### src/rtl/reset_sequencer_if.sv
// rtl/reset_sequencer_if.sv - reset sequencer stage handshake and status bundle
interface reset_sequencer_if #(
    parameter int N_STAGE = 4,
    parameter int RC_W    = 2
);
    logic [N_STAGE-1:0] stage_ready;
    logic [N_STAGE-1:0] stage_rst;
    logic               all_done;
    logic               error;
    logic [2:0]         err_stage;
    logic [RC_W-1:0]    retry_cnt;
    logic               heartbeat;

    modport master (
        input  stage_ready,
        output stage_rst, all_done, error, err_stage, retry_cnt, heartbeat
    );

    modport slave (
        output stage_ready,
        input  stage_rst, all_done, error, err_stage, retry_cnt, heartbeat
    );
endinterface

### src/rtl/reset_sequencer.sv
// rtl/reset_sequencer.sv - staged reset release with ready wait, retry, fault and heartbeat
module reset_sequencer #(
    parameter int N_STAGE    = 4,
    parameter int CNT_W      = 24,
    parameter int HOLD_CYC   = 1000000,
    parameter int GAP_CYC    = 1024,
    parameter int TIMEOUT    = 1048575,
    parameter int MAX_RETRY  = 3,
    parameter int HB_BITS    = 24,
    parameter int SIMULATION = 0
) (
    input  logic              clk,
    input  logic              reset_n,
    input  logic              perst_n,
    reset_sequencer_if.master bus
);
    localparam int HOLD_EFF = (SIMULATION != 0) ? 16 : HOLD_CYC;
    localparam int GAP_EFF  = (SIMULATION != 0) ? 4  : GAP_CYC;
    localparam int TO_EFF   = (SIMULATION != 0) ? 64 : TIMEOUT;
    localparam int HB_EFF   = (SIMULATION != 0) ? 4  : HB_BITS;
    localparam int KW       = (N_STAGE > 1) ? $clog2(N_STAGE) : 1;
    localparam int RC_W     = $clog2(MAX_RETRY + 1);

    localparam logic [CNT_W-1:0] HOLD_M1 = CNT_W'(HOLD_EFF - 1);
    localparam logic [CNT_W-1:0] GAP_M1  = CNT_W'(GAP_EFF - 1);
    localparam logic [CNT_W-1:0] TO_M1   = CNT_W'(TO_EFF - 1);
    localparam logic [KW-1:0]    LAST    = KW'(N_STAGE - 1);
    localparam logic [RC_W-1:0]  RMAX    = RC_W'(MAX_RETRY);

    localparam logic [2:0] S_HOLD  = 3'd0;
    localparam logic [2:0] S_WAIT  = 3'd1;
    localparam logic [2:0] S_GAP   = 3'd2;
    localparam logic [2:0] S_DONE  = 3'd3;
    localparam logic [2:0] S_FAULT = 3'd4;

    if ((64'(HOLD_EFF) >= (64'd1 << CNT_W)) || (64'(GAP_EFF) >= (64'd1 << CNT_W)) ||
        (64'(TO_EFF) >= (64'd1 << CNT_W))) begin : g_bad_cfg
        $error("reset_sequencer: HOLD/GAP/TIMEOUT does not fit in CNT_W");
    end

    logic               perst_meta, perst_s;
    logic [2:0]         state;
    logic [KW-1:0]      k;
    logic [CNT_W-1:0]   cnt;
    logic [N_STAGE-1:0] stage_rst;
    logic               all_done, error, heartbeat;
    logic [2:0]         err_stage;
    logic [RC_W-1:0]    retry_cnt;
    logic [HB_EFF-1:0]  hb_cnt;

    logic [N_STAGE-1:0] drop_vec, rst_hi;
    logic               drop, fail_req;
    logic [KW-1:0]      drop_idx, fail_idx, k_next;

    always_ff @(posedge clk or negedge reset_n) begin
        if (!reset_n) begin
            perst_meta <= 1'b1;
            perst_s    <= 1'b1;
        end else begin
            perst_meta <= perst_n;
            perst_s    <= perst_meta;
        end
    end

    // A stage counts as dropped only once it has been seen ready: below k while
    // sequencing, any stage once DONE. The lowest dropped index wins.
    always_comb begin
        drop_vec = '0;
        for (int j = 0; j < N_STAGE; j++) begin
            drop_vec[j] = !bus.stage_ready[j] &&
                          ((state == S_DONE) ||
                           (((state == S_WAIT) || (state == S_GAP)) && (KW'(j) < k)));
        end
        drop     = |drop_vec;
        drop_idx = '0;
        for (int j = N_STAGE - 1; j >= 0; j--) begin
            if (drop_vec[j]) drop_idx = KW'(j);
        end
    end

    always_comb begin
        fail_req = 1'b0;
        fail_idx = k;
        if (drop) begin
            fail_req = 1'b1;
            fail_idx = drop_idx;
        end else if ((state == S_WAIT) && !bus.stage_ready[k] && (cnt == TO_M1)) begin
            fail_req = 1'b1;
        end
        for (int i = 0; i < N_STAGE; i++) begin
            rst_hi[i] = (KW'(i) >= fail_idx);
        end
        k_next = k + KW'(1);
    end

    always_ff @(posedge clk or negedge reset_n) begin
        if (!reset_n) begin
            state     <= S_HOLD;
            k         <= '0;
            cnt       <= '0;
            stage_rst <= '1;
            all_done  <= 1'b0;
            error     <= 1'b0;
            err_stage <= 3'd0;
            retry_cnt <= '0;
        end else if (!perst_s) begin
            state     <= S_HOLD;
            k         <= '0;
            cnt       <= '0;
            stage_rst <= '1;
            all_done  <= 1'b0;
            error     <= 1'b0;
            err_stage <= 3'd0;
            retry_cnt <= '0;
        end else if (fail_req) begin
            cnt      <= '0;
            all_done <= 1'b0;
            if (retry_cnt < RMAX) begin
                retry_cnt <= retry_cnt + RC_W'(1);
                state     <= S_HOLD;
                k         <= fail_idx;
                stage_rst <= stage_rst | rst_hi;
            end else begin
                state     <= S_FAULT;
                error     <= 1'b1;
                err_stage <= 3'(fail_idx);
                stage_rst <= '1;
            end
        end else begin
            cnt <= (&cnt) ? cnt : cnt + CNT_W'(1);
            case (state)
                S_HOLD: begin
                    if (cnt == HOLD_M1) begin
                        stage_rst[k] <= 1'b0;
                        state        <= S_WAIT;
                        cnt          <= '0;
                    end
                end
                S_WAIT: begin
                    if (bus.stage_ready[k]) begin
                        cnt <= '0;
                        if (k == LAST) begin
                            state    <= S_DONE;
                            all_done <= 1'b1;
                        end else begin
                            state <= S_GAP;
                        end
                    end
                end
                S_GAP: begin
                    if (cnt == GAP_M1) begin
                        stage_rst[k_next] <= 1'b0;
                        k                 <= k_next;
                        state             <= S_WAIT;
                        cnt               <= '0;
                    end
                end
                default: ;
            endcase
        end
    end

    always_ff @(posedge clk or negedge reset_n) begin
        if (!reset_n) begin
            hb_cnt    <= '0;
            heartbeat <= 1'b0;
        end else begin
            hb_cnt <= hb_cnt + HB_EFF'(1);
            if (state == S_DONE) begin
                heartbeat <= 1'b1;
            end else if ((state == S_FAULT) ? (&hb_cnt[HB_EFF-3:0]) : (&hb_cnt)) begin
                heartbeat <= ~heartbeat;
            end
        end
    end

    assign bus.stage_rst = stage_rst;
    assign bus.all_done  = all_done;
    assign bus.error     = error;
    assign bus.err_stage = err_stage;
    assign bus.retry_cnt = retry_cnt;
    assign bus.heartbeat = heartbeat;
endmodule

### src/flat_wrapper.sv
// flat-port wrapper written by rule: the top's interface ports become plain ports
module reset_sequencer_flat 
#(
    parameter int N_STAGE    = 4,
    parameter int CNT_W      = 24,
    parameter int HOLD_CYC   = 1000000,
    parameter int GAP_CYC    = 1024,
    parameter int TIMEOUT    = 1048575,
    parameter int MAX_RETRY  = 3,
    parameter int HB_BITS    = 24,
    parameter int SIMULATION = 0
)
  (clk, reset_n, perst_n, bus_stage_ready, bus_stage_rst, bus_all_done, bus_error, bus_err_stage, bus_retry_cnt, bus_heartbeat);
  reset_sequencer_if #(.N_STAGE(N_STAGE), .RC_W(2)) bus_i ();
  input  logic clk;
  input  logic reset_n;
  input  logic perst_n;
  input wire logic [$bits(bus_i.stage_ready)-1:0] bus_stage_ready;
  output wire logic [$bits(bus_i.stage_rst)-1:0] bus_stage_rst;
  output wire logic [$bits(bus_i.all_done)-1:0] bus_all_done;
  output wire logic [$bits(bus_i.error)-1:0] bus_error;
  output wire logic [$bits(bus_i.err_stage)-1:0] bus_err_stage;
  output wire logic [$bits(bus_i.retry_cnt)-1:0] bus_retry_cnt;
  output wire logic [$bits(bus_i.heartbeat)-1:0] bus_heartbeat;
  assign bus_i.stage_ready = bus_stage_ready;
  assign bus_stage_rst = bus_i.stage_rst;
  assign bus_all_done = bus_i.all_done;
  assign bus_error = bus_i.error;
  assign bus_err_stage = bus_i.err_stage;
  assign bus_retry_cnt = bus_i.retry_cnt;
  assign bus_heartbeat = bus_i.heartbeat;
  reset_sequencer #(.N_STAGE(N_STAGE), .CNT_W(CNT_W), .HOLD_CYC(HOLD_CYC), .GAP_CYC(GAP_CYC), .TIMEOUT(TIMEOUT), .MAX_RETRY(MAX_RETRY), .HB_BITS(HB_BITS), .SIMULATION(SIMULATION)) u_core (.clk(clk), .reset_n(reset_n), .perst_n(perst_n), .bus(bus_i));
endmodule
### config.mk
export PLATFORM = ihp-sg13g2
export DESIGN_NAME = reset_sequencer_flat
export DESIGN_NICKNAME = d
export VERILOG_FILES = /design/src/rtl/reset_sequencer_if.sv /design/src/rtl/reset_sequencer.sv /design/src/flat_wrapper.sv
export SDC_FILE = /design/constraint.sdc
export NUM_CORES = 1
export LEC_CHECK = 0
export BUFFER_PORTS_ARGS = -buffer_cell sg13g2_buf_2
export CORE_UTILIZATION = 45
export DETAILED_ROUTE_END_ITERATION = 12
export MAX_ROUTING_LAYER = Metal4
export SLEW_MARGIN = 20
export SYNTH_ARGS = -nofsm -noshare
export SYNTH_HDL_FRONTEND = slang
export SYNTH_SLANG_ARGS = --single-unit
### constraint.sdc
create_clock -name clk -period 1.7 [get_ports clk]
set_input_delay 0.17 -clock clk [delete_from_list [all_inputs] [get_ports clk]]
set_output_delay 0.17 -clock clk [all_outputs]
set_load 0.02 [all_outputs]
* Yosys cells after proc, flatten, opt, wreduce, memory -nomap -nowiden
Index checks and enable logic that the tools add are counted.
** Word-level totals
- Output and inout port bits :: 12
- Register bits :: 67
- Logic and storage cells :: 143
- Input port bits :: 7
** Operators by class
- Bitwise operators :: 6
- Muxes and demuxes :: 56
- Equal/unequal tests :: 22
- Reductions and logical operators :: 32
- $add $sub $neg :: 4
- $lt $le $gt $ge :: 11
** Operators by type and width (number)
- $mux W24 :: 6
- $pmux W24 S3 :: 1
- $add A24 B1 Y24 const B :: 2
- $eq A24 B20 Y1 const B :: 2
- $reduce_and A24 Y1 :: 2
- $mux W3 :: 9
- $mux W2 :: 13
- $eq A24 B10 Y1 const B :: 1
- $reduce_and A22 Y1 :: 1
- $mux W4 :: 5
- $ne A3 B3 Y1 const B :: 6
- $mux W1 :: 17
- $ne A4 B4 Y1 const B :: 4
- $logic_and A1 B1 Y1 :: 11
- $pmux W3 S3 :: 1
- $reduce_and A3 Y1 :: 3
- $and A4 B4 Y4 :: 2
- $not A4 Y4 :: 2
- $pmux W4 S2 :: 1
- $eq A3 B2 Y1 const B :: 2
- $lt A2 B3 Y1 const B :: 2
- $ne A2 B2 Y1 const B :: 3
- $logic_not A1 Y1 :: 5
- $ne A5 B5 Y1 const B :: 1
- 20 further kinds :: 29

* Logic depth before layout (Yosys ltp)
- Word-level depth :: 14
- Mapped depth :: 9
- Depth with buffers taken out :: 6

* Least setup slack after synthesis
No wires, ideal clock.
- Path kind :: register -> register
- From :: register u_core.cnt[12]
- To :: register u_core.k[1]
- Clock period less this slack :: 1419 ps
- Path slack :: 281 ps
- Library setup time :: 127 ps
- Path buffers :: 2
- Data arrival time :: 1292 ps
- Cell stages (with the launch flop) :: 9
- Path through :: dfrbpq_1 > and4_1 > nand4_1 > or4_1 > buf_2 > nand3_1 > buf_2 > mux2_1 > a22oi_1
** Between the ends
- Cells in the longest elaborated chain, start to end :: 6
- Elaborated cells on any way between the ends :: 11
- Those cells by class :: eq/ne (5); mux (4); reduce/logical (2)
** RTL lines
- start, declared :: line reset_sequencer.sv:44 : logic [CNT_W-1:0] cnt;
- start signal, assigned :: line reset_sequencer.sv:130 : cnt <= (&cnt) ? cnt : cnt + CNT_W'(1);
- $eq A24 B20 Y1 :: line reset_sequencer.sv:87 : end else if ((state == S_WAIT) && !bus.stage_ready[k] && (cnt == TO_M1)) begin
- $logic_and A1 B1 Y1 :: line reset_sequencer.sv:87
- $mux W1 :: line reset_sequencer.sv:87
- $mux W1 :: line reset_sequencer.sv:84 : if (drop) begin
- $ne A3 B3 Y1 (no line) or $mux W2 (tied branches)
- $reduce_and A3 Y1 (no line) or $mux W2 (tied branches)
- end signal, assigned :: line reset_sequencer.sv:121 : k <= fail_idx;
- end signal, assigned :: line reset_sequencer.sv:153 : k <= k_next;
- end, declared :: line reset_sequencer.sv:43 : logic [KW-1:0] k;
Several ways; a longest one is shown, not always the timed one.
A chain may end at the register's enable or synchronous reset.

* Worst setup path in the final report
- From :: register u_core.cnt[12]
- To :: register u_core.err_stage[0], in the netlist u_core.bus.err_stage[0]
** Between the ends
- Cells in the longest elaborated chain, start to end :: 6
** RTL lines
- $eq A24 B20 Y1 :: line reset_sequencer.sv:87
- $logic_and A1 B1 Y1 :: line reset_sequencer.sv:87
- $mux W1 :: line reset_sequencer.sv:87
- $mux W1 :: line reset_sequencer.sv:84
- $ne A2 B2 Y1 (no line)
- $reduce_and A2 Y1 (no line)
- end signal, assigned :: line reset_sequencer.sv:126 : err_stage <= 3'(fail_idx);
- end, declared :: line reset_sequencer.sv:47 : logic [2:0] err_stage;
Every way passes these cells.

==> flow_metrics.tcl <==
set metrics [dict create \
    ff2ff_path_depth 7 \
    fmax_ghz 0.658 \
    worst_setup_path_start_kind "flip-flop" \
    area.sequential_mm2 0.00323 \
    cp-endpoint "u_core.bus.err_stage[0]" \
    violations "max-fanout violations" \
    drive_above_1_share 0.0946 \
    dr_vias 2818 \
    crit_path_max_fanout 6 \
    static-leakage-power_nw 454 \
    worst_hold_path.num_cells 3 \
    worst_pin_slew_ps 385 \
    routed_wirelength_mm 10.1 \
    coreArea_mm2 0.0139 \
    grt_start_max_net_pins 17 \
    yosysWarnings 1 \
    drtAntennaViolNets 0 \
    post_synth_num_cell_types 32 \
    fillers 806 \
    synth_commonest_cells "dfrbpq_1, a21oi_1, nand2_1, o21ai_1, xnor2_1" \
    syn2layout_area_growth_pct 11.4 \
    run_status "finished, violations left" \
    synth-seq-area-share 0.506 \
    cap_viol_max_count 0 \
    grt_setup_unrepaired "no" \
    post-dp-hpwl_mm 7.63 \
    netlist_instances 383 \
    path_common_cell "nand3_1" \
    power.ir.vdd_worst_uv 6900 \
    multi_input_comb_area_mm2 0.00289 \
    delay_of_the_slowest_critical_path_stage_ps 280 \
    pwr-share-clk 0.350 \
    synthDominantAreaCellType "dfrbpq_1" \
    setup.worst_path.start "u_core.cnt[12]" \
    tap-cell-count 0 \
    skew_ps 7.42 \
    place.port_buffers 17 \
    drt_iter0_drc 127 \
    path_cells "and4_1 > nand4_1 > or4_1 > nand3_1 > buf_1 > nand3_1 > a21oi_1" \
    timing.final.hold_violations 0 \
    layout.nets 439 \
    syn_area_per_cell_um2 16.7 \
    power_density_normalized_to_cell_area_mw_per_mm2 477 \
    die_w_um 154 \
    clk_latency_ps 330 \
    synth_ff_type "dfrbpq_1" \
    finalPower_w 0.00339 \
    post_synth_main_area_contributors "dfrbpq_1, xnor2_1, a21oi_1, o21ai_1, nand3_1" \
    ys_ff_latch 66 \
    routed_wire_length_per_instance_um 22.8 \
    postCtsResizedCells 0 \
    crit-reg2reg-capture "u_core.bus.err_stage[0]" \
    setup_violations 0 \
    net_switching_share_of_the_total_power 0.154 \
    seq_power_share 0.623 \
    synth_largest_type_area_fraction 0.506 \
    post-route-period-util 0.894 \
    vias_per_cell 6.35 \
    antenna_cells_inserted 0 \
    dr.pass1.iters 4 \
    design.die.area_mm2 0.0238 \
    worstSetupPathType "flip-flop to flip-flop" \
    clock_tree.htree_level_count 4 \
    die_height_um 154 \
    cts_inserted_buffers 17 \
    timing.critical_path.required_ps 1900 \
    mappedNetlistArea_mm2 0.00638 \
    count_of_standard_cell_rows 31 \
    timing.slew.headroom 0.846 \
    critPathSlowestCell "or4_1" \
    report.final.slew_viol_count 0 \
    globalplace.congestion 0.544 \
    setup.reg_to_reg.worst_slack_ps 180 \
    initial_antenna_violation_count 0 \
    grt.overflow.total 0 \
    cell_internal_pwr_w 0.00287 \
    yosysMostFrequentCell "dfrbpq_1" \
    fanout_violations 1 \
    combinationalPowerShare 0.027 \
    finalSetupTns_ps 0 \
    cts.clk_slew.worst_paths_ps 30 \
    regToRegStartpoint "u_core.cnt[12]" \
    hold_path_class "input pin to flip-flop" \
    clockRootBuffer "buf_4" \
    mapped_nets 390 \
    finalCriticalPeriod_ps 1520 \
    detail_route.drc_violations 0 \
    tritoncts "built" \
    worst_ep_arrival_ps 1720 \
    total_i_o_pin_count 19 \
    cts_max_path_buffers 2 \
    power.net_switching_w 0.000521 \
    grt_pass1_vias 2942 \
    globalRouteTotalUtil 0.0862 \
    start_util 0.460 \
    global_route_wire_length_before_repair_mm 17.4 \
    setup.worst_path.end_class "flip-flop" \
    clock_net_sink_count 66 \
]
==> how the worst min path moves through the flow <==
| stage | start | end | slack (ps) |
|---|---|---|---|
| floorplan | u_core.perst_meta | u_core.perst_s | 180 |
| global placement | u_core.perst_meta | u_core.perst_s | 190 |
| detailed placement | u_core.perst_meta | u_core.perst_s | 190 |
| CTS | bus_stage_ready[3] | u_core.bus.all_done | 60 |
| global route | bus_stage_ready[3] | u_core.bus.all_done | 70 |
| finish | bus_stage_ready[3] | u_core.bus.all_done | 70 |
==> metal layers <==
layer   up-vias  track usage  routed length (µm)
Metal1     1502            -                   -
Metal2     1270        0.157                5430
Metal3       46       0.0979                4470
Metal4        0            0                 236
Metal5        -            -                   0
==> sequential cells by signal (all words and copies together), names as in the netlist, 2 cells and up <==
name,count
u_core.bus.err_stage,2
u_core.hb_cnt,24
u_core.cnt,24
u_core.bus.retry_cnt,2
u_core.state,3
u_core.bus.stage_rst,4
u_core.k,2
==> kinds of logic after synthesis <==
logic type / Yosys count / share of synthesized area
and+or+nand+nor: 157 / 0.236
muxes: 4 / 0.0145
xor gates and xnor gates: 36 / 0.0818
buffers and inverters: 38 / 0.0392
other: 1 / 0.00114
DFF: 66 / 0.506
AOI/OAI and AO/OA: 81 / 0.121
==> power by group through the flow <==
stage | clock network (W) | registers, W | logic [W]
final | 0.00119 | 0.00211 | 0.0000910
after global routing | 0.00129 | 0.00211 | 0.000102
after CTS | 0.00122 | 0.00211 | 0.0000922
after detailed placement | 0 | 0.00213 | 0.0000902
after global placement | 0 | 0.00213 | 0.0000888
after floorplan | 0 | 0.00213 | 0.0000475
==> cell type report <==
| cell class | instances | share of cell area |
|---|---|---|
| flip-flops and latches | 66 | 0.455 |
| multi-input cells | 278 | 0.407 |
| repair buffers | 47 | 0.0554 |
| clock buffers | 17 | 0.0551 |
| inverters | 21 | 0.0161 |
| clock inverters | 14 | 0.0107 |
| tie cells | 1 | 0.00102 |
==> through the flow <==
stage	cells	setup slack, ps	util	cell area, µm²	hold slack (ps)
detailed placement	412	200	0.477	6630	187
finish	444	181	0.512	7110	68.3
CTS	444	197	0.512	7110	58.9
global placement	412	214	0.477	6630	187
floorplan	383	281	-	6380	184
global route	444	59.5	0.512	7110	66.0
==> worst max-delay path: cells and delay by family (launching register included) <==
kind | cells | cell delay (ps)
AND/OR/NAND/NOR | 5 | 930
flip-flops | 1 | 230
AO/OA/AOI/OAI | 1 | 80
buffers and inverters | 1 | 160
==> placed cells by master, fill, tap and decap left out, types with 3 or more instances in the layout <==
cell,synthesis,layout
dfrbpq_1,66,66
a21oi_1,43,43
inv_1,21,35
nand2_1,27,27
o21ai_1,27,27
xnor2_1,27,27
buf_1,10,25
nand3_1,23,23
buf_2,7,20
nor2_1,19,19
nand4_1,17,17
buf_8,0,16
and2_1,10,10
nand2b_1,10,10
nor3_1,9,9
xor2_1,9,9
and3_1,8,8
a21o_1,7,7
nor2b_1,6,6
nand3b_1,6,6
or2_1,5,5
and4_1,4,4
nor4_1,4,4
mux2_1,3,3
a22oi_1,3,3
or3_1,3,3
==> timing repair <==
| action | 4_1_cts | 5_1_grt |
|---|---|---|
| setup buffers | 0 | 0 |
| endpoints found under the hold margin | 1 | 0 |
| endpoints found under the setup margin | 0 | 0 |
| hold buffers | 1 | 0 |
No activity file was read; power rests on OpenSTA's default activity.
